## config.mk

```make
export PLATFORM = asap7
export DESIGN_NAME = vga_scan_gen
export DESIGN_NICKNAME = d
export VERILOG_FILES = /design/src/rtl/vga_pkg.sv /design/src/rtl/vga_scan_gen_pixel_tick_div.sv /design/src/rtl/vga_scan_gen.sv
export SDC_FILE = /design/constraint.sdc
export NUM_CORES = 1
export LEC_CHECK = 0
export BUFFER_PORTS_ARGS = -buffer_cell BUFx4_ASAP7_75t_R
export CORE_MARGIN = 0.5
export CORE_UTILIZATION = 53
export CORNER = BC
export DETAILED_ROUTE_END_ITERATION = 6
export GPL_ROUTABILITY_DRIVEN = 0
export GPL_TIMING_DRIVEN = 0
export HOLD_SLACK_MARGIN = 2.0
export PLACE_DENSITY_LB_ADDON = 0.3
export SYNTH_ARGS = -nofsm -noshare
export SYNTH_HDL_FRONTEND = slang
export SYNTH_SLANG_ARGS = --single-unit
```

## constraint.sdc

```tcl
# times in ps, capacitances in fF
create_clock -name clk -period 270 [get_ports clk]
set_clock_uncertainty 10 [all_clocks]
set_input_delay 40.5 -clock clk [delete_from_list [all_inputs] [get_ports clk]]
set_output_delay 40.5 -clock clk [all_outputs]
set_load 1 [all_outputs]
```

## src/rtl/vga_pkg.sv

```systemverilog
// Shared VGA timing defaults and colour definitions.
package vga_pkg;

    localparam int unsigned CNT_W         = 10;
    localparam int unsigned COLOR_W       = 12;

    localparam int unsigned H_DISPLAY_DEF = 640;
    localparam int unsigned H_FP_DEF      = 16;
    localparam int unsigned H_SYNC_DEF    = 96;
    localparam int unsigned H_BP_DEF      = 48;
    localparam int unsigned V_DISPLAY_DEF = 480;
    localparam int unsigned V_FP_DEF      = 10;
    localparam int unsigned V_SYNC_DEF    = 2;
    localparam int unsigned V_BP_DEF      = 33;
    localparam int unsigned CLK_DIV_DEF   = 4;

    // {R[3:0], G[3:0], B[3:0]}
    typedef logic [COLOR_W-1:0] color_t;

    localparam color_t COLOR_BLACK = 12'h000;
    localparam color_t COLOR_WHITE = 12'hFFF;

endpackage : vga_pkg

```

## src/rtl/vga_scan_gen_pixel_tick_div.sv

```systemverilog
// Divides the system clock down to a one-clock pixel tick every CLK_DIV clocks.
module pixel_tick_div #(
    parameter int unsigned CLK_DIV = 4
) (
    input  logic clk,
    input  logic reset,
    output logic p_tick
);

    localparam int unsigned DIV_W = (CLK_DIV > 1) ? $clog2(CLK_DIV) : 1;

    logic [DIV_W-1:0] r_div;
    logic             w_last;

    assign w_last = (r_div == DIV_W'(CLK_DIV - 1));

    // Free-running divider, 0..CLK_DIV-1, restarts from 0 on reset.
    always_ff @(posedge clk) begin
        if (reset) begin
            r_div <= '0;
        end else if (w_last) begin
            r_div <= '0;
        end else begin
            r_div <= r_div + DIV_W'(1);
        end
    end

    // Tick on the last clock of each pixel period; r_div is 0 in reset so this is low.
    assign p_tick = w_last;

endmodule : pixel_tick_div

```

## src/rtl/vga_scan_gen.sv

```systemverilog
// VGA scan generator: pixel counters, sync decode and registered connector outputs.
module vga_scan_gen
    import vga_pkg::*;
#(
    parameter int unsigned H_DISPLAY = H_DISPLAY_DEF,
    parameter int unsigned H_FP      = H_FP_DEF,
    parameter int unsigned H_SYNC    = H_SYNC_DEF,
    parameter int unsigned H_BP      = H_BP_DEF,
    parameter int unsigned V_DISPLAY = V_DISPLAY_DEF,
    parameter int unsigned V_FP      = V_FP_DEF,
    parameter int unsigned V_SYNC    = V_SYNC_DEF,
    parameter int unsigned V_BP      = V_BP_DEF,
    parameter int unsigned CLK_DIV   = CLK_DIV_DEF,   // must be >= 2
    parameter color_t      FG_COLOR  = COLOR_WHITE
) (
    input  logic               clk,
    input  logic               reset,
    input  logic               display,
    output logic [CNT_W-1:0]   x,
    output logic [CNT_W-1:0]   y,
    output logic               p_tick,
    output logic               video_on,
    output logic               frame_start,
    output logic               hsync,
    output logic               vsync,
    output logic [COLOR_W-1:0] rgb
);

    localparam int unsigned H_TOTAL   = H_DISPLAY + H_FP + H_SYNC + H_BP;
    localparam int unsigned V_TOTAL   = V_DISPLAY + V_FP + V_SYNC + V_BP;
    localparam int unsigned H_SYNC_LO = H_DISPLAY + H_FP;
    localparam int unsigned H_SYNC_HI = H_DISPLAY + H_FP + H_SYNC;
    localparam int unsigned V_SYNC_LO = V_DISPLAY + V_FP;
    localparam int unsigned V_SYNC_HI = V_DISPLAY + V_FP + V_SYNC;

    logic [CNT_W-1:0] r_h;
    logic [CNT_W-1:0] r_v;
    logic             r_hsync;
    logic             r_vsync;
    color_t           r_rgb;

    logic             w_p_tick;
    logic             w_h_end;
    logic             w_v_end;
    logic             w_video_on;
    logic             w_h_sync_n;
    logic             w_v_sync_n;

    pixel_tick_div #(
        .CLK_DIV (CLK_DIV)
    ) u_div (
        .clk    (clk),
        .reset  (reset),
        .p_tick (w_p_tick)
    );

    assign w_h_end    = (r_h == CNT_W'(H_TOTAL - 1));
    assign w_v_end    = (r_v == CNT_W'(V_TOTAL - 1));
    assign w_video_on = (r_h < CNT_W'(H_DISPLAY)) && (r_v < CNT_W'(V_DISPLAY));
    assign w_h_sync_n = !((r_h >= CNT_W'(H_SYNC_LO)) && (r_h < CNT_W'(H_SYNC_HI)));
    assign w_v_sync_n = !((r_v >= CNT_W'(V_SYNC_LO)) && (r_v < CNT_W'(V_SYNC_HI)));

    // Horizontal/vertical position counters, advanced once per pixel tick.
    always_ff @(posedge clk) begin
        if (reset) begin
            r_h <= '0;
            r_v <= '0;
        end else if (w_p_tick) begin
            if (w_h_end) begin
                r_h <= '0;
                r_v <= w_v_end ? '0 : r_v + CNT_W'(1);
            end else begin
                r_h <= r_h + CNT_W'(1);
            end
        end
    end

    // Connector registers capture the current pixel on its tick so all three stay aligned.
    always_ff @(posedge clk) begin
        if (reset) begin
            r_hsync <= 1'b1;
            r_vsync <= 1'b1;
            r_rgb   <= COLOR_BLACK;
        end else if (w_p_tick) begin
            r_hsync <= w_h_sync_n;
            r_vsync <= w_v_sync_n;
            r_rgb   <= (w_video_on && display) ? FG_COLOR : COLOR_BLACK;
        end
    end

    assign x           = r_h;
    assign y           = r_v;
    assign p_tick      = w_p_tick;
    assign video_on    = w_video_on;
    assign frame_start = w_p_tick && (r_h == '0) && (r_v == '0);
    assign hsync       = r_hsync;
    assign vsync       = r_vsync;
    assign rgb         = r_rgb;

endmodule : vga_scan_gen

```

## asap7_excerpts/config.mk

```make
# Some lines of asap7/config.mk
# The design's config.mk overrides what is set with ?=.
export DONT_USE_CELLS          = *x1p*_ASAP7* *xp*_ASAP7*
export DONT_USE_CELLS          += SDF* ICG*
export PLACE_DENSITY ?= 0.60
export MIN_ROUTING_LAYER       ?= M2
export MIN_CLK_ROUTING_LAYER   ?= M4
export MAX_ROUTING_LAYER       ?= M7
```

## asap7_excerpts/tech.lef

```lef
# Some lines of asap7/lef/asap7_tech_1x_201209.lef
LAYER M2
  TYPE ROUTING ;
  DIRECTION HORIZONTAL ;
  WIDTH 0.018 ;
  PITCH 0.045 0.036 ;
END M2
LAYER M3
  TYPE ROUTING ;
  DIRECTION VERTICAL ;
  PITCH 0.036 ;
  WIDTH 0.018 ;
END M3
LAYER M4
  TYPE ROUTING ;
  DIRECTION HORIZONTAL ;
  PITCH 0.048 ;
  WIDTH 0.024 ;
END M4
LAYER M5
  TYPE ROUTING ;
  DIRECTION VERTICAL ;
  PITCH 0.048 ;
  WIDTH 0.024 ;
END M5
LAYER M6
  TYPE ROUTING ;
  DIRECTION HORIZONTAL ;
  PITCH 0.064 ;
  WIDTH 0.032 ;
END M6
LAYER M7
  TYPE ROUTING ;
  DIRECTION VERTICAL ;
  PITCH 0.064 ;
  WIDTH 0.032 ;
  TYPE ROUTING ;
  DIRECTION VERTICAL ;
END M7
# Some lines of asap7/lef/asap7sc7p5t_28_R_1x_220121a.lef
SITE asap7sc7p5t
  CLASS CORE ;
  SIZE 0.054 BY 0.270 ;
END asap7sc7p5t
```

## asap7_excerpts/setRC.tcl

```tcl
# Some lines of asap7/setRC.tcl
# kohm/um and fF/um, for estimates until the routed wires are extracted.
set_layer_rc -layer M2 -resistance 4.62311E-02 -capacitance 1.84542E-01
set_layer_rc -layer M3 -resistance 3.63251E-02 -capacitance 1.53955E-01
set_layer_rc -layer M4 -resistance 2.03083E-02 -capacitance 1.89434E-01
set_layer_rc -layer M5 -resistance 1.93005E-02 -capacitance 1.71593E-01
set_layer_rc -layer M6 -resistance 1.18619E-02 -capacitance 1.76146E-01
set_layer_rc -layer M7 -resistance 1.25311E-02 -capacitance 1.47030E-01
set_wire_rc -signal -resistance 3.23151E-02 -capacitance 1.73323E-01
set_wire_rc -clock -resistance 5.13971E-02 -capacitance 1.44549E-01
```

## asap7_excerpts/cells.lib

```liberty
/* Parts of the Liberty data used for synthesis and timing (excerpt, values as in the source).
   Cells: for some kinds of gate, the type with the most instances after synthesis (run 1). Some
   cells of the worst setup path after layout (run 1) are included. Delay tables are given for some
   arcs of that path. All files have the units and conditions of the first. Other cells, attributes
   and tables are omitted. */
/* asap7/lib/NLDM/asap7sc7p5t_INVBUF_RVT_FF_nldm_220122.lib.gz */
library (asap7sc7p5t_INVBUF_RVT_FF_nldm_211120) {
  delay_model : table_lookup;
  capacitive_load_unit (1,ff);
  leakage_power_unit : "1pW";
  time_unit : "1ps";
  voltage_unit : "1V";
  nom_temperature : 0;
  nom_voltage : 0.77;
  operating_conditions (PVT_0P77V_0C) {
    process : 1;
    temperature : 0;
    voltage : 0.77;
  }
  lu_table_template (delay_template_7x7_x1) {
    variable_1 : input_net_transition;
    variable_2 : total_output_net_capacitance;
  }
  cell (BUFx2_ASAP7_75t_R) {
    area : 0.0729;
    leakage_power () {
      value : 86.9786;
    }
    pin (Y) {
      direction : output;
      function : "A";
    }
    pin (A) {
      direction : input;
      capacitance : 0.577042;
    }
  }
  cell (BUFx4f_ASAP7_75t_R) {
    area : 0.11664;
    pin (Y) {
      direction : output;
      function : "A";
      timing () {
        related_pin : "A";
        timing_sense : positive_unate;
        timing_type : combinational;
        cell_rise (delay_template_7x7_x1) {
          index_1 ("5, 10, 20, 40, 80, 160, 320");
          index_2 ("2.88, 5.76, 11.52, 23.04, 46.08, 92.16, 184.32");
          values ( \
            "12.3425, 14.6753, 18.7598, 26.5801, 41.9685, 72.6494, 133.942", \
            "13.8758, 16.171, 20.2855, 28.1012, 43.4944, 74.1824, 135.469", \
            "16.5135, 18.815, 22.9114, 30.6994, 46.1162, 76.8044, 138.095", \
            "20.0382, 22.4149, 26.6022, 34.4183, 49.7349, 80.5234, 141.855", \
            "24.6329, 27.1057, 31.3138, 39.1636, 54.6129, 85.3131, 146.661", \
            "30.3348, 32.9988, 37.4095, 45.1597, 60.6023, 91.2461, 152.452", \
            "36.7901, 39.8875, 44.6606, 52.694, 67.7352, 98.6292, 159.502" \
          );
        }
      }
    }
    pin (A) {
      direction : input;
      capacitance : 1.08995;
    }
  }
  cell (INVx1_ASAP7_75t_R) {
    area : 0.04374;
    leakage_power () {
      value : 32.6162;
    }
    pin (Y) {
      direction : output;
      function : "!A";
    }
    pin (A) {
      direction : input;
      capacitance : 0.683716;
    }
  }
}
/* asap7/lib/NLDM/asap7sc7p5t_SIMPLE_RVT_FF_nldm_211120.lib.gz */
library (asap7sc7p5t_SIMPLE_RVT_FF_nldm_250407) {
  lu_table_template (delay_template_7x7) {
    variable_1 : input_net_transition;
    variable_2 : total_output_net_capacitance;
  }
  cell (AND3x1_ASAP7_75t_R) {
    area : 0.08748;
    cell_leakage_power : 64.4823;
    leakage_power () {
      value : 64.4823;
    }
    pin (Y) {
      direction : output;
      function : "(A * B * C)";
    }
    pin (A) {
      direction : input;
      capacitance : 0.653322;
    }
    pin (B) {
      direction : input;
      capacitance : 0.612447;
    }
    pin (C) {
      direction : input;
      capacitance : 0.645417;
    }
  }
  cell (AND4x1_ASAP7_75t_R) {
    area : 0.10206;
    pin (Y) {
      direction : output;
      function : "(A * B * C * D)";
      timing () {
        related_pin : "D";
        timing_sense : positive_unate;
        timing_type : combinational;
        cell_rise (delay_template_7x7) {
          index_1 ("5, 10, 20, 40, 80, 160, 320");
          index_2 ("0.72, 1.44, 2.88, 5.76, 11.52, 23.04, 46.08");
          values ( \
            "21.5407, 24.4278, 29.2699, 37.665, 53.196, 83.5155, 143.911", \
            "22.1376, 25.022, 29.858, 38.2563, 53.791, 84.1086, 144.489", \
            "23.1777, 26.0617, 30.894, 39.2961, 54.8279, 85.1505, 145.556", \
            "24.6138, 27.5692, 32.4811, 40.9674, 56.5559, 86.8762, 147.269", \
            "26.7493, 29.7651, 34.758, 43.3363, 59.0565, 89.5232, 149.919", \
            "29.9204, 33.1069, 38.3001, 47.0652, 62.9146, 93.4259, 153.977", \
            "34.1975, 37.717, 43.3561, 52.6223, 68.9572, 99.7136, 160.329" \
          );
        }
      }
    }
    pin (A) {
      direction : input;
      capacitance : 0.65759;
    }
    pin (B) {
      direction : input;
      capacitance : 0.613859;
    }
    pin (C) {
      direction : input;
      capacitance : 0.612111;
    }
    pin (D) {
      direction : input;
      capacitance : 0.630056;
    }
  }
}
/* asap7/lib/NLDM/asap7sc7p5t_SEQ_RVT_FF_nldm_220123.lib */
library (asap7sc7p5t_SEQ_RVT_FF_nldm_220123) {
  lu_table_template (delay_template_7x7) {
    variable_1 : input_net_transition;
    variable_2 : total_output_net_capacitance;
  }
  cell (DFFHQNx1_ASAP7_75t_R) {
    area : 0.2916;
    leakage_power () {
      value : 150.698;
    }
    pin (QN) {
      direction : output;
      function : "IQN";
    }
    pin (CLK) {
      direction : input;
      capacitance : 0.52201;
    }
    pin (D) {
      direction : input;
      capacitance : 0.62135;
    }
    ff (IQN,IQNN) {
      clocked_on : "CLK";
      next_state : "!D";
    }
  }
  cell (DFFHQNx2_ASAP7_75t_R) {
    area : 0.30618;
    pin (QN) {
      direction : output;
      function : "IQN";
      timing () {
        related_pin : "CLK";
        timing_sense : non_unate;
        timing_type : rising_edge;
        cell_rise (delay_template_7x7) {
          index_1 ("5, 10, 20, 40, 80, 160, 320");
          index_2 ("1.44, 2.88, 5.76, 11.52, 23.04, 46.08, 92.16");
          values ( \
            "39.372, 43.2268, 49.3688, 59.2733, 76.0052, 106.951, 167.63", \
            "40.9389, 44.7913, 50.9558, 60.8703, 77.5924, 108.555, 169.221", \
            "43.5267, 47.3786, 53.5183, 63.422, 80.1542, 111.113, 171.782", \
            "47.2823, 51.1412, 57.2802, 67.1841, 83.9162, 114.87, 175.538", \
            "52.1248, 55.9769, 62.1195, 72.0223, 88.7403, 119.711, 180.383", \
            "58.4588, 62.3299, 68.4572, 78.3637, 95.096, 126.066, 186.81", \
            "66.1063, 69.956, 76.0898, 85.9963, 102.737, 133.757, 194.393" \
          );
        }
      }
    }
    pin (CLK) {
      direction : input;
      capacitance : 0.521959;
    }
    pin (D) {
      direction : input;
      capacitance : 0.621553;
    }
    ff (IQN,IQNN) {
      clocked_on : "CLK";
      next_state : "!D";
    }
  }
}
```

* Cells and area after synthesis (run 1), for the excerpt's cell types *
cells by type
  cell type         count  area (um^2)
  DFFHQNx1          25     7.290
  INVx1             24     1.050
  BUFx2             15     1.094
  AND3x1            13     1.137
  AND4x1            5      0.510
  other types (20)  78     8.150
  all cells         160    19.231

* Worst setup path after layout (run 1), arc by arc *
With extracted wires. A load is pins plus wire; the timer also models wire resistance, so a delay can differ from the table's value at that load.

start of the path
  path type = reg-to-output
  clock arrival at the launching flip-flop = 36.0 ps

arc by arc
  cell type  timing arc  edge in and out  input wire delay (ps)  input slew (ps)  fanout  load capacitance (fF)  cell delay (ps)  arrival at the output (ps)
  DFFHQNx2   CLK -> QN   rise -> rise     0.0                    30.7             6       4.26                   52.2             88.2
  AND4x1     C -> Y      rise -> rise     0.3                    25.2             1       0.70                   23.9             112.4
  AND4x1     D -> Y      rise -> rise     0.1                    10.4             2       1.89                   26.5             139.0
  AND5x1     E -> Y      rise -> rise     0.3                    18.2             1       0.86                   31.2             170.4
  AND5x1     E -> Y      rise -> rise     0.1                    13.4             1       1.25                   31.8             202.3
  BUFx4f     A -> Y      rise -> rise     0.1                    15.6             1       1.19                   14.0             216.4

at the end point
  data arrival time = 216.5 ps
  required time = 219.5 ps
  path slack = 3.0 ps

==> results of run 1 <==
## per-layer routing
layer	vias to the layer above	routed length [µm]	GRT usage, %
M7	-	0	0
M2	745	135	20.1
M3	80	176	19.0
M6	0	0	0
M4	16	32	2.56
M5	0	8	2.54
M1	611	-	-
## state kept, by name, summed over array words and instances, names as in the netlist
name	count
u_div.r_div	2
rgb	1
y	10
x	10
hsync	1
vsync	1
## final timing paths
kind	startpoint	endpoint	slack, ps	cells after the start
worst max-delay path	y[5]	frame_start	3	5
worst min-delay path	reset	hsync	13	2
worst max register to register	x[2]	y[9]	52	6
worst min register to register	hsync	hsync	39	2
## worst max-delay path: cells and delay by family, from the launching register on
family | cells | cell delay [ps]
AND/OR/NAND/NOR | 4 | 113
buffers and inverters | 1 | 14
flip-flops | 1 | 52
## synth_stat cells (2+ instances only)
library cell,number
OR4x1,4
OAI21x1,5
AND5x1,2
BUFx2,15
OR2x2,6
OR3x1,11
AND3x1,13
INVx1,24
NAND2x1,11
XNOR2x2,7
AO21x1,3
AND2x2,11
OR5x1,8
AND4x1,5
DFFHQNx1,25
## stage by stage
stage                     instances  worst slack [ps]  total power (µW)  hold slack (ps)
after floorplan                 160              59.4               160             32.5
after global placement          243              40.6               168             37.0
after detailed placement        243              40.3               168             37.4
after CTS                       247              1.31               225             13.0
after global routing            249             -1.44               228             12.6
final                           249              3.01               224             13.0
## cells by family (layout without fill, tap and decap cells)
family / Yosys count / count (layout) / synth area share [%]
AND/OR/NAND/NOR: 74 / 74 / 36.3
XOR/XNOR: 9 / 9 / 7.58
flip-flops: 25 / 25 / 37.9
buffers and inverters: 42 / 87 / 12.7
AO/OA/AOI/OAI: 10 / 10 / 5.53
## power breakdown
group | total, µW | leakage (µW) | internal (µW) | switching, µW
sequential | 142 | 0.00412 | 141 | 1.70
clock | 61.2 | 0.000174 | 19.9 | 41.2
combinational | 20.0 | 0.0139 | 12.0 | 7.97
## layout by cell type (no fill, tap or decap)
cell type	netlist	layout
BUFx4	0	38
INVx1	24	24
DFFHQNx1	25	23
BUFx2	15	19
AND3x1	13	13
OR3x1	11	11
AND2x2	11	11
NAND2x1	11	11
OR5x1	8	8
XNOR2x2	7	7
OR2x2	6	6
AND4x1	5	5
OAI21x1	5	5
OR4x1	4	4
AO21x1	3	3
BUFx3	1	3
AND5x1	2	2
DFFHQNx2	0	2
INVx2	1	1
BUFx6f	1	1
XNOR2x1	1	1
NOR3x1	1	1
AOI21x1	1	1
OA21x2	1	1
NOR2x1	1	1
AND3x2	1	1
XOR2x2	1	1
BUFx4f	0	1
## cell type report
cell class | count | area, µm²
fillers | 198 | 10.3
multi-input cells | 93 | 9.51
flip-flops and latches | 25 | 7.32
repair buffers | 41 | 4.17
plain buffers | 17 | 1.33
well taps | 44 | 1.28
inverters | 25 | 1.11
clock buffers | 4 | 0.292
## what timing repair did
action | CTS | global route
pin swaps | 1 | 3
cloned | 0 | 0
resized for setup | 2 | 1
setup buffers | 0 | 2
setup endpoints to repair | 1 | 1
==> metrics.txt, run 1 <==
Antenna Cells=0; post-route ant nets=0; Crit. End Element=output port; status=completed; worst hold path type=input port to flip-flop; startpoint types=flip-flop; Avg Vias per Cell=5.83; register bit total from synthesis=25; WL final=352 µm; die height=around 7.0 µm; First DRT Iteration DRCs=42; Worst Max-Slew Pin Slew=54.0 ps; half-perimeter wire length after detailed placement=approximately 280 µm; crit-path max FO=6; Max stage delay on crit path=52 ps; GR Overflow Total=0; area leader, netlist=DFFHQNx1; post-synth top area share=37.9%; Slew HR=83.1%; Crit path arrival time=216 ps; vias in the first global route=1391; final instance area=25.0 µm²; Worst path slowest cell=DFFHQNx2; share of flip-flops with an asynchronous set or reset=0%; FP Rows=22; # IOs=40; Hold Vio Cnt, Final=0; CTS tree=done; Synth area leaders=DFFHQNx1 38%, AND3x1 5.9%, XNOR2x2 5.8%; Post-Syn Area per Cell=0.120 µm²; crit path kind=flip-flop to output port; largest buffer count on any clock path=2; RSZ-0062 raised after global routing=true; first-pass GRT wire length=roughly 580 µm; Initial DRT Pass Iterations=2; f_max=3750 MHz; # H-tree levels=1; core area=35.3 µm²; routed len/inst=about 1.4 µm; Clock Pin Slew Worst Setup and Hold Paths=31 ps; Seq/Total Area, Yosys=around 38%; leakage power=0.0182 µW; fin nets=~210; pins over their slew limit=0; largest net degree at the start of global routing=14; Final setup viols=0; setup TNS=0 ps; VDD IR max=0.00268 V; die width=7.02 µm; power per cell area=8940 nW/µm²; worst skew pair latency=36 ps; syn nets=between 150 and 200; Synth Warn #=1; max_cap viols=0; port bufs=39; Remaining DRCs=0; Num CTS Buffers=3; GRT Total Usage=around 9.1%; Final min period=267 ps; Die ar.=49.3 µm²; dominant synthesized flop cell=DFFHQNx1; clock root cell=BUFx2; Synth cell types=25; Via Count=1452; fin crit share=between 90% and 100%; hold buffer count at cts=0; clock sinks=25; initial core utilization=54.5%; Layout area overhead=30.0%; Placed Area=between 20 and 25 µm²; fin util=70.9%; share of cells above drive strength 1=about 45%; Cells after Synth=160; crit-path cells=AND4x1, AND4x1, AND5x1, AND5x1, BUFx4f; Worst EP required=between 200 and 250 ps; Post-Synthesis Cell Area=19.2 µm²
Note: power is estimated with default switching activity, not from simulation.
==> inputs of run 2 (changes only) <==
Settings changed: ABC_AREA from default to 1, PLACE_DENSITY from default to 0.78, PLACE_DENSITY_LB_ADDON 0.3 to default.
==> run 2 against run 1 <==
Net effect: sequential share of layout area is 5.4 points lower; synthesized area rose by 29%; clock power increased by 2%; cell count grew 20%; routed wire length up 18%; synthesized cell count is 29% higher; highest routed layer unchanged; critical path type unchanged; count of clock-buffer cells in the layout unchanged; combinational power up 20%; critical path depth grew 1.
==> metrics.txt, run 2 <==
leakage power=0.0208 µW (was 0.0182 µW); Final setup viols=0 (unchanged); final instance area=30.5 µm² (was 25.0 µm²); Via Count=1711 (was 1452); CP Buf/Inv Count=2 (was 1); post-route M2 wirelength=173 µm (was 135 µm); largest net degree at the start of global routing=14 (unchanged); syn nets=209 (was 163); f_max=4100 MHz (was 3750 MHz); crit path kind=flip-flop to output port (unchanged); M3 wire len=205 µm (was 176 µm); Initial DRT Pass Iterations=4 (was 2); CTS tree=done (unchanged); Avg Vias per Cell=5.72 (was 5.83); share of flip-flops with an asynchronous set or reset=0% (unchanged); Remaining DRCs=0 (unchanged); commonest non-fill, non-tap cell in the layout=BUFx4 (unchanged); Final min period=244 ps (was 267 ps); worst skew pair latency=37 ps (was 36 ps); post-synth top area share=29.3% (was 37.9%); hold path start=reset (unchanged); Clock Pin Slew Worst Setup and Hold Paths=31 ps (about the same); Placed Area=30.2 µm² (was 24.5 µm²); VDD IR max=0.00221 V (was 0.00268 V); WL final=417 µm (was 352 µm); clock sinks=25 (unchanged); Crit. End Element=output port (unchanged); Worst Max-Slew Pin Slew=52.4 ps (was 54.0 ps); Worst path slowest cell=DFFHQNx1 (was DFFHQNx2); GR Overflow Total=0 (unchanged); startpoint types=flip-flop (unchanged); fin crit share=90.3% (was 98.9%); vias in the first global route=1647 (was 1391); initial core utilization=54.1% (was 54.5%); Crit. path cell count=6 (was 5); Seq/Total Area, Yosys=29.3% (was 37.9%); # H-tree levels=1 (unchanged); M4 WL=21 µm (was 32 µm); Critical Path Start=y[5] (unchanged); power per cell area=7520 nW/µm² (was 8940 nW/µm²); post-route ant nets=0 (unchanged); # IOs=40 (unchanged); Post-Synthesis Cell Area=24.8 µm² (was 19.2 µm²); Crit path arrival time=193 ps (was 216 ps); share of cells above drive strength 1=46.6% (was 44.9%); R2R depth=6 (unchanged); Worst Hold Path Cells=3 (was 2); CP top delay family=simple AND/OR/NAND/NOR gates (unchanged); pins over their slew limit=0 (unchanged); first-pass GRT wire length=708 µm (was 580 µm); Antenna Cells=0 (unchanged); clock root cell=BUFx2 (unchanged); RR Startpoint=x[0] (was x[2]); dominant synthesized flop cell=DFFHQNx1 (unchanged); Cells after Synth=206 (was 160); die height=7.85 µm (was 7.02 µm); Post-Syn Area per Cell=0.121 µm² (was 0.120 µm²); half-perimeter wire length after detailed placement=344 µm (was 281 µm); Synth cell types=35 (was 25); Max stage delay on crit path=40 ps (was 52 ps); Post-CTS Resized=0 (was 2); Die ar.=61.6 µm² (was 49.3 µm²); most frequent cell after synthesis=INVx1 (was DFFHQNx1); RSZ-0062 raised after global routing=false (was true); core area=45.9 µm² (was 35.3 µm²); Layout area overhead=22.9% (was 30.0%); most frequent cells in the layout=38 x BUFx4, 26 x INVx1, 25 x DFFHQNx1 (was 38 x BUFx4, 24 x INVx1, 23 x DFFHQNx1); routed len/inst=1.39 µm (was 1.41 µm); status=completed (unchanged); port bufs=38 (was 39); Hold Vio Cnt, Final=0 (unchanged); Num CTS Buffers=3 (unchanged); Synth Warn #=1 (unchanged); die width=7.85 µm (was 7.02 µm); most frequent cell on the critical path=AND2x2; crit-path cells=BUFx2, AND2x2, AND2x2, AND2x2, AND5x1, BUFx4 (was AND4x1, AND4x1, AND5x1, AND5x1, BUFx4f); setup TNS=0 ps (unchanged); list of most frequent post-synthesis cells=26 x INVx1, 25 x DFFHQNx1, 17 x NAND2x1 (was 25 x DFFHQNx1, 24 x INVx1, 15 x BUFx2); First DRT Iteration DRCs=8 (was 42); worst hold path type=input port to flip-flop (unchanged); FP Rows=25 (was 22); Synth area leaders=DFFHQNx1 29%, NAND2x1 6.0%, AND2x2 5.6% (was DFFHQNx1 38%, AND3x1 5.9%, XNOR2x2 5.8%); Slew HR=83.6% (was 83.1%); max_cap viols=0 (unchanged); fin nets=253 (was 209); area leader, netlist=DFFHQNx1 (unchanged); Worst EP required=220 ps (about the same); GRT Total Usage=9.34% (was 9.10%); register bit total from synthesis=25 (unchanged); crit-path max FO=6 (unchanged); largest buffer count on any clock path=2 (unchanged)
-- run 2: kinds of logic (layout without fill, tap and decap cells) --
family / after synthesis / in the layout / synth area share, %
flops: 25 / 25 / 29.3
xor+xnor: 3 / 3 / 1.94
compound gates: 33 / 33 / 15.0
simple gates: 92 / 92 / 41.3
buf+inv: 53 / 96 / 12.5
-- run 2: report_power, final --
| part | total, µW | switching [µW] | internal, µW | leakage [µW] |
|---|---|---|---|---|
| clock | 62.4 | 42.5 | 20.0 | 0.000174 |
| sequential | 143 | 2.26 | 141 | 0.00403 |
| combinational | 24.0 | 10.9 | 13.1 | 0.0166 |
| total | 230 | 55.6 | 174 | 0.0208 |
-- run 2: path summary, 6_finish.rpt --
| path | slack (ps) | to |
|---|---|---|
| max | 26 | frame_start |
| min | 13 | y[2] |
| max reg2reg | 82 | x[5] |
| min reg2reg | 28 | vsync |
-- run 2: per-stage QoR --
stage / instances / util, % / worst slack (ps) / total power, µW / hold WS (ps)
floorplan: 206 / - / 90.9 / 165 / 25.4
global route: 299 / 66.5 / 20.3 / 234 / 13.6
CTS: 299 / 66.5 / 25.2 / 231 / 13.3
finish: 299 / 66.5 / 26.1 / 230 / 13.3
detailed placement: 294 / 65.7 / 69.3 / 172 / 27.4
global placement: 294 / 65.7 / 70.2 / 172 / 27.0
-- run 2: cell type report --
cell class                      count  area [µm²]
Buffer                             18        1.40
Multi-Input combinational cell    128        14.4
Sequential cell                    25        7.29
Timing Repair Buffer               39        3.95
Inverter                           35        1.71
Tap cell                           50        1.46
Clock buffer                        4       0.292
Fill cell                         269        15.4
-- run 2: what timing repair did --
item                                   CTS  global route
setup buffers                            0             0
endpoints found under the hold margin    3             0
hold buffers                             1             0
-- run 2: worst register-to-register path, delay by kind of cell (launching register included) --
kind,cells,stage delay [ps]
AND/OR/NAND/NOR,6,117
flip-flops,1,54
-- run 2: layer usage --
layer	up-vias	part of all wire [%]	track usage (%)
M7	-	0	0
M3	67	49	19.2
M2	884	41	20.8
M1	728	-	-
M4	32	5.0	2.11
M6	0	0	0
M5	0	4.1	2.94
==> inputs of run 3 (changes only) <==
--- a/config.mk
+++ b/config.mk
@@ -16,3 +16,3 @@
 export HOLD_SLACK_MARGIN = 2.0
-export PLACE_DENSITY = 0.78
+export PLACE_DENSITY = 0.9
 export SYNTH_ARGS = -nofsm -noshare
--- a/constraint.sdc
+++ b/constraint.sdc
@@ -5,2 +5,2 @@
 set_output_delay 40.5 -clock clk [all_outputs]
-set_load 1 [all_outputs]
+set_load 5 [all_outputs]
==> run 3 against run 2 <==
Net effect: critical path depth stayed put; routed wire length decreased by 0.96%; worst setup slack got worse by 5.2 ps; cell count stayed put; count of clock-buffer cells in the layout did not move; sequential power about the same; maximum frequency shrank 2.1%; non-clock buffer count did not move; design area grew 0.53%; critical path type unchanged; critical endpoint unchanged; largest power group unchanged.
==> metrics.txt, run 3 (synthesized netlist as in run 2, its figures left out) <==
Avg Vias per Cell=5.77 (was 5.72); crit path kind=flip-flop to output port (unchanged); FP Rows=25 (unchanged); post-route M2 wirelength=166 µm (was 173 µm); Worst path slowest cell=DFFHQNx1 (unchanged); Max stage delay on crit path=40 ps (about the same); Die ar.=61.6 µm² (unchanged); Layout area overhead=23.6% (was 22.9%); clock root cell=BUFx2 (unchanged); First DRT Iteration DRCs=22 (was 8); Worst Max-Slew Pin Slew=52.1 ps (was 52.4 ps); status=completed (unchanged); setup TNS=0 ps (unchanged); VDD IR max=0.00226 V (was 0.00221 V); first-pass GRT wire length=714 µm (was 708 µm); RR Startpoint=x[0] (unchanged); # H-tree levels=1 (unchanged); CTS tree=done (unchanged); Tot Pwr=259 µW (was 230 µW); startpoint types=flip-flop (unchanged); Crit. End Element=output port (unchanged); final worst slack=20.9 ps (was 26.1 ps); crit path capture=frame_start (unchanged); die height=7.85 µm (unchanged); Fillers=222 (was 269); reg2reg end=x[8] (was x[5]); Remaining DRCs=0 (unchanged); hold path start=reset (unchanged); Critical Path Start=y[5] (unchanged); Final min period=249 ps (was 244 ps); worst slack at placement=66.6 ps (was 69.3 ps); Hold Vio Cnt, Final=0 (unchanged); Worst EP required=220 ps (about the same); port bufs=38 (unchanged); most frequent cell on the critical path=AND2x2 (unchanged); worst skew pair latency=38 ps (was 37 ps); pins over their slew limit=0 (unchanged); routed len/inst=1.38 µm (was 1.39 µm); Via Count=1724 (was 1711); WL final=413 µm (was 417 µm); die width=7.85 µm (unchanged); Num CTS Buffers=3 (unchanged); Crit. path cell count=6 (unchanged); Final setup viols=0 (unchanged); GR Overflow Total=0 (unchanged); M3 wire len=198 µm (was 205 µm); Final Non-Filler Cells=299 (unchanged); core area=45.9 µm² (unchanged); max_cap viols=0 (unchanged); Clock Pin Slew Worst Setup and Hold Paths=33 ps (was 31 ps); initial core utilization=54.1% (unchanged); area occupied by multi-input gates=14.4 µm² (unchanged); crit-path cells=BUFx2, AND2x2, AND2x2, AND2x2, AND5x1, BUFx4 (unchanged); most frequent cells in the layout=38 x BUFx4, 26 x INVx1, 25 x DFFHQNx1 (unchanged); commonest non-fill, non-tap cell in the layout=BUFx4 (unchanged); CP Buf/Inv Count=2 (unchanged); Slew HR=83.7% (was 83.6%); half-perimeter wire length after detailed placement=344 µm (unchanged); R2R depth=7 (was 6); postcts setup bufs=0 (unchanged); worst hold path type=input port to flip-flop (unchanged); register area=7.29 µm² (unchanged); fin crit share=92.3% (was 90.3%); M4 WL=30 µm (was 21 µm); Initial DRT Pass Iterations=3 (was 4); largest net degree at the start of global routing=15 (was 14); largest buffer count on any clock path=2 (unchanged); f_max=4010 MHz (was 4100 MHz); Crit path arrival time=199 ps (was 193 ps); fin util=66.9% (was 66.5%); post-route ant nets=0 (unchanged); CP top delay family=simple AND/OR/NAND/NOR gates (unchanged); worst reg-to-reg setup slack=80 ps (was 82 ps); leakage power=0.0210 µW (was 0.0208 µW); Antenna Cells=0 (unchanged); vias in the first global route=1688 (was 1647); power per cell area=8430 nW/µm² (was 7520 nW/µm²); fin nets=253 (unchanged); share of cells above drive strength 1=46.6% (unchanged); clock sinks=25 (unchanged); crit-path max FO=6 (unchanged); # IOs=40 (unchanged); DP Cell Count=294 (unchanged); GRT Total Usage=9.39% (was 9.34%); RSZ-0062 raised after global routing=false (unchanged)
-- run 3: cell count changes in the layout (fill, tap and decap cells not counted) --
cell,delta
BUFx2,-1
BUFx12,+1
-- run 3: worst min-delay path, stage by stage --
cell and delay [ps]:
BUFx2 10, BUFx3 17, AOI21x1 7
-- run 3: worst min-delay path by stage --
stage	endpoint	slack [ps]	cells past startpoint
after CTS	y[2]	12	3
after global placement	vsync	26	1
after global routing	y[2]	11	3
after detailed placement	vsync	27	1
after floorplan	vsync	25	1
final	y[2]	12	3
-- run 3: power by group --
group          internal, µW  total [µW]  switching (µW)
combinational          13.2        28.8            15.6
clock                  40.6        86.9            46.3
sequential              141         143            2.28
total                   195         259            64.2
-- run 3: final cells by class --
class / instances / area share, %
Inverter: 35 / 5.56
Tap cell: 50 / 4.75
Clock buffer: 4 / 1.47
Timing Repair Buffer: 39 / 12.9
Buffer: 18 / 4.56
Multi-Input combinational cell: 128 / 47.1
Sequential cell: 25 / 23.7
-- run 3: through the flow --
step,cell area (µm²),hold slack [ps]
floorplan,24.8,25.4
global placement,30.2,26.4
detailed placement,30.2,27.1
CTS,30.7,12.5
global route,30.7,11.4
finish,30.7,12.0
-- run 3: timing repair --
item / 4_1_cts / 5_1_grt
hold buffers: 1 / 0
resized for setup: 0 / 0
setup endpoints to repair: 0 / 0
hold endpoints to repair: 4 / 0
-- run 3: metal layers --
metal	vias to the layer above	track usage (%)	share of wire (%)
M4	23	2.11	7.3
M7	-	0	0
M3	82	18.2	48
M6	0	0	0
M2	891	21.6	40
M5	0	3.83	4.1
M1	728	-	-
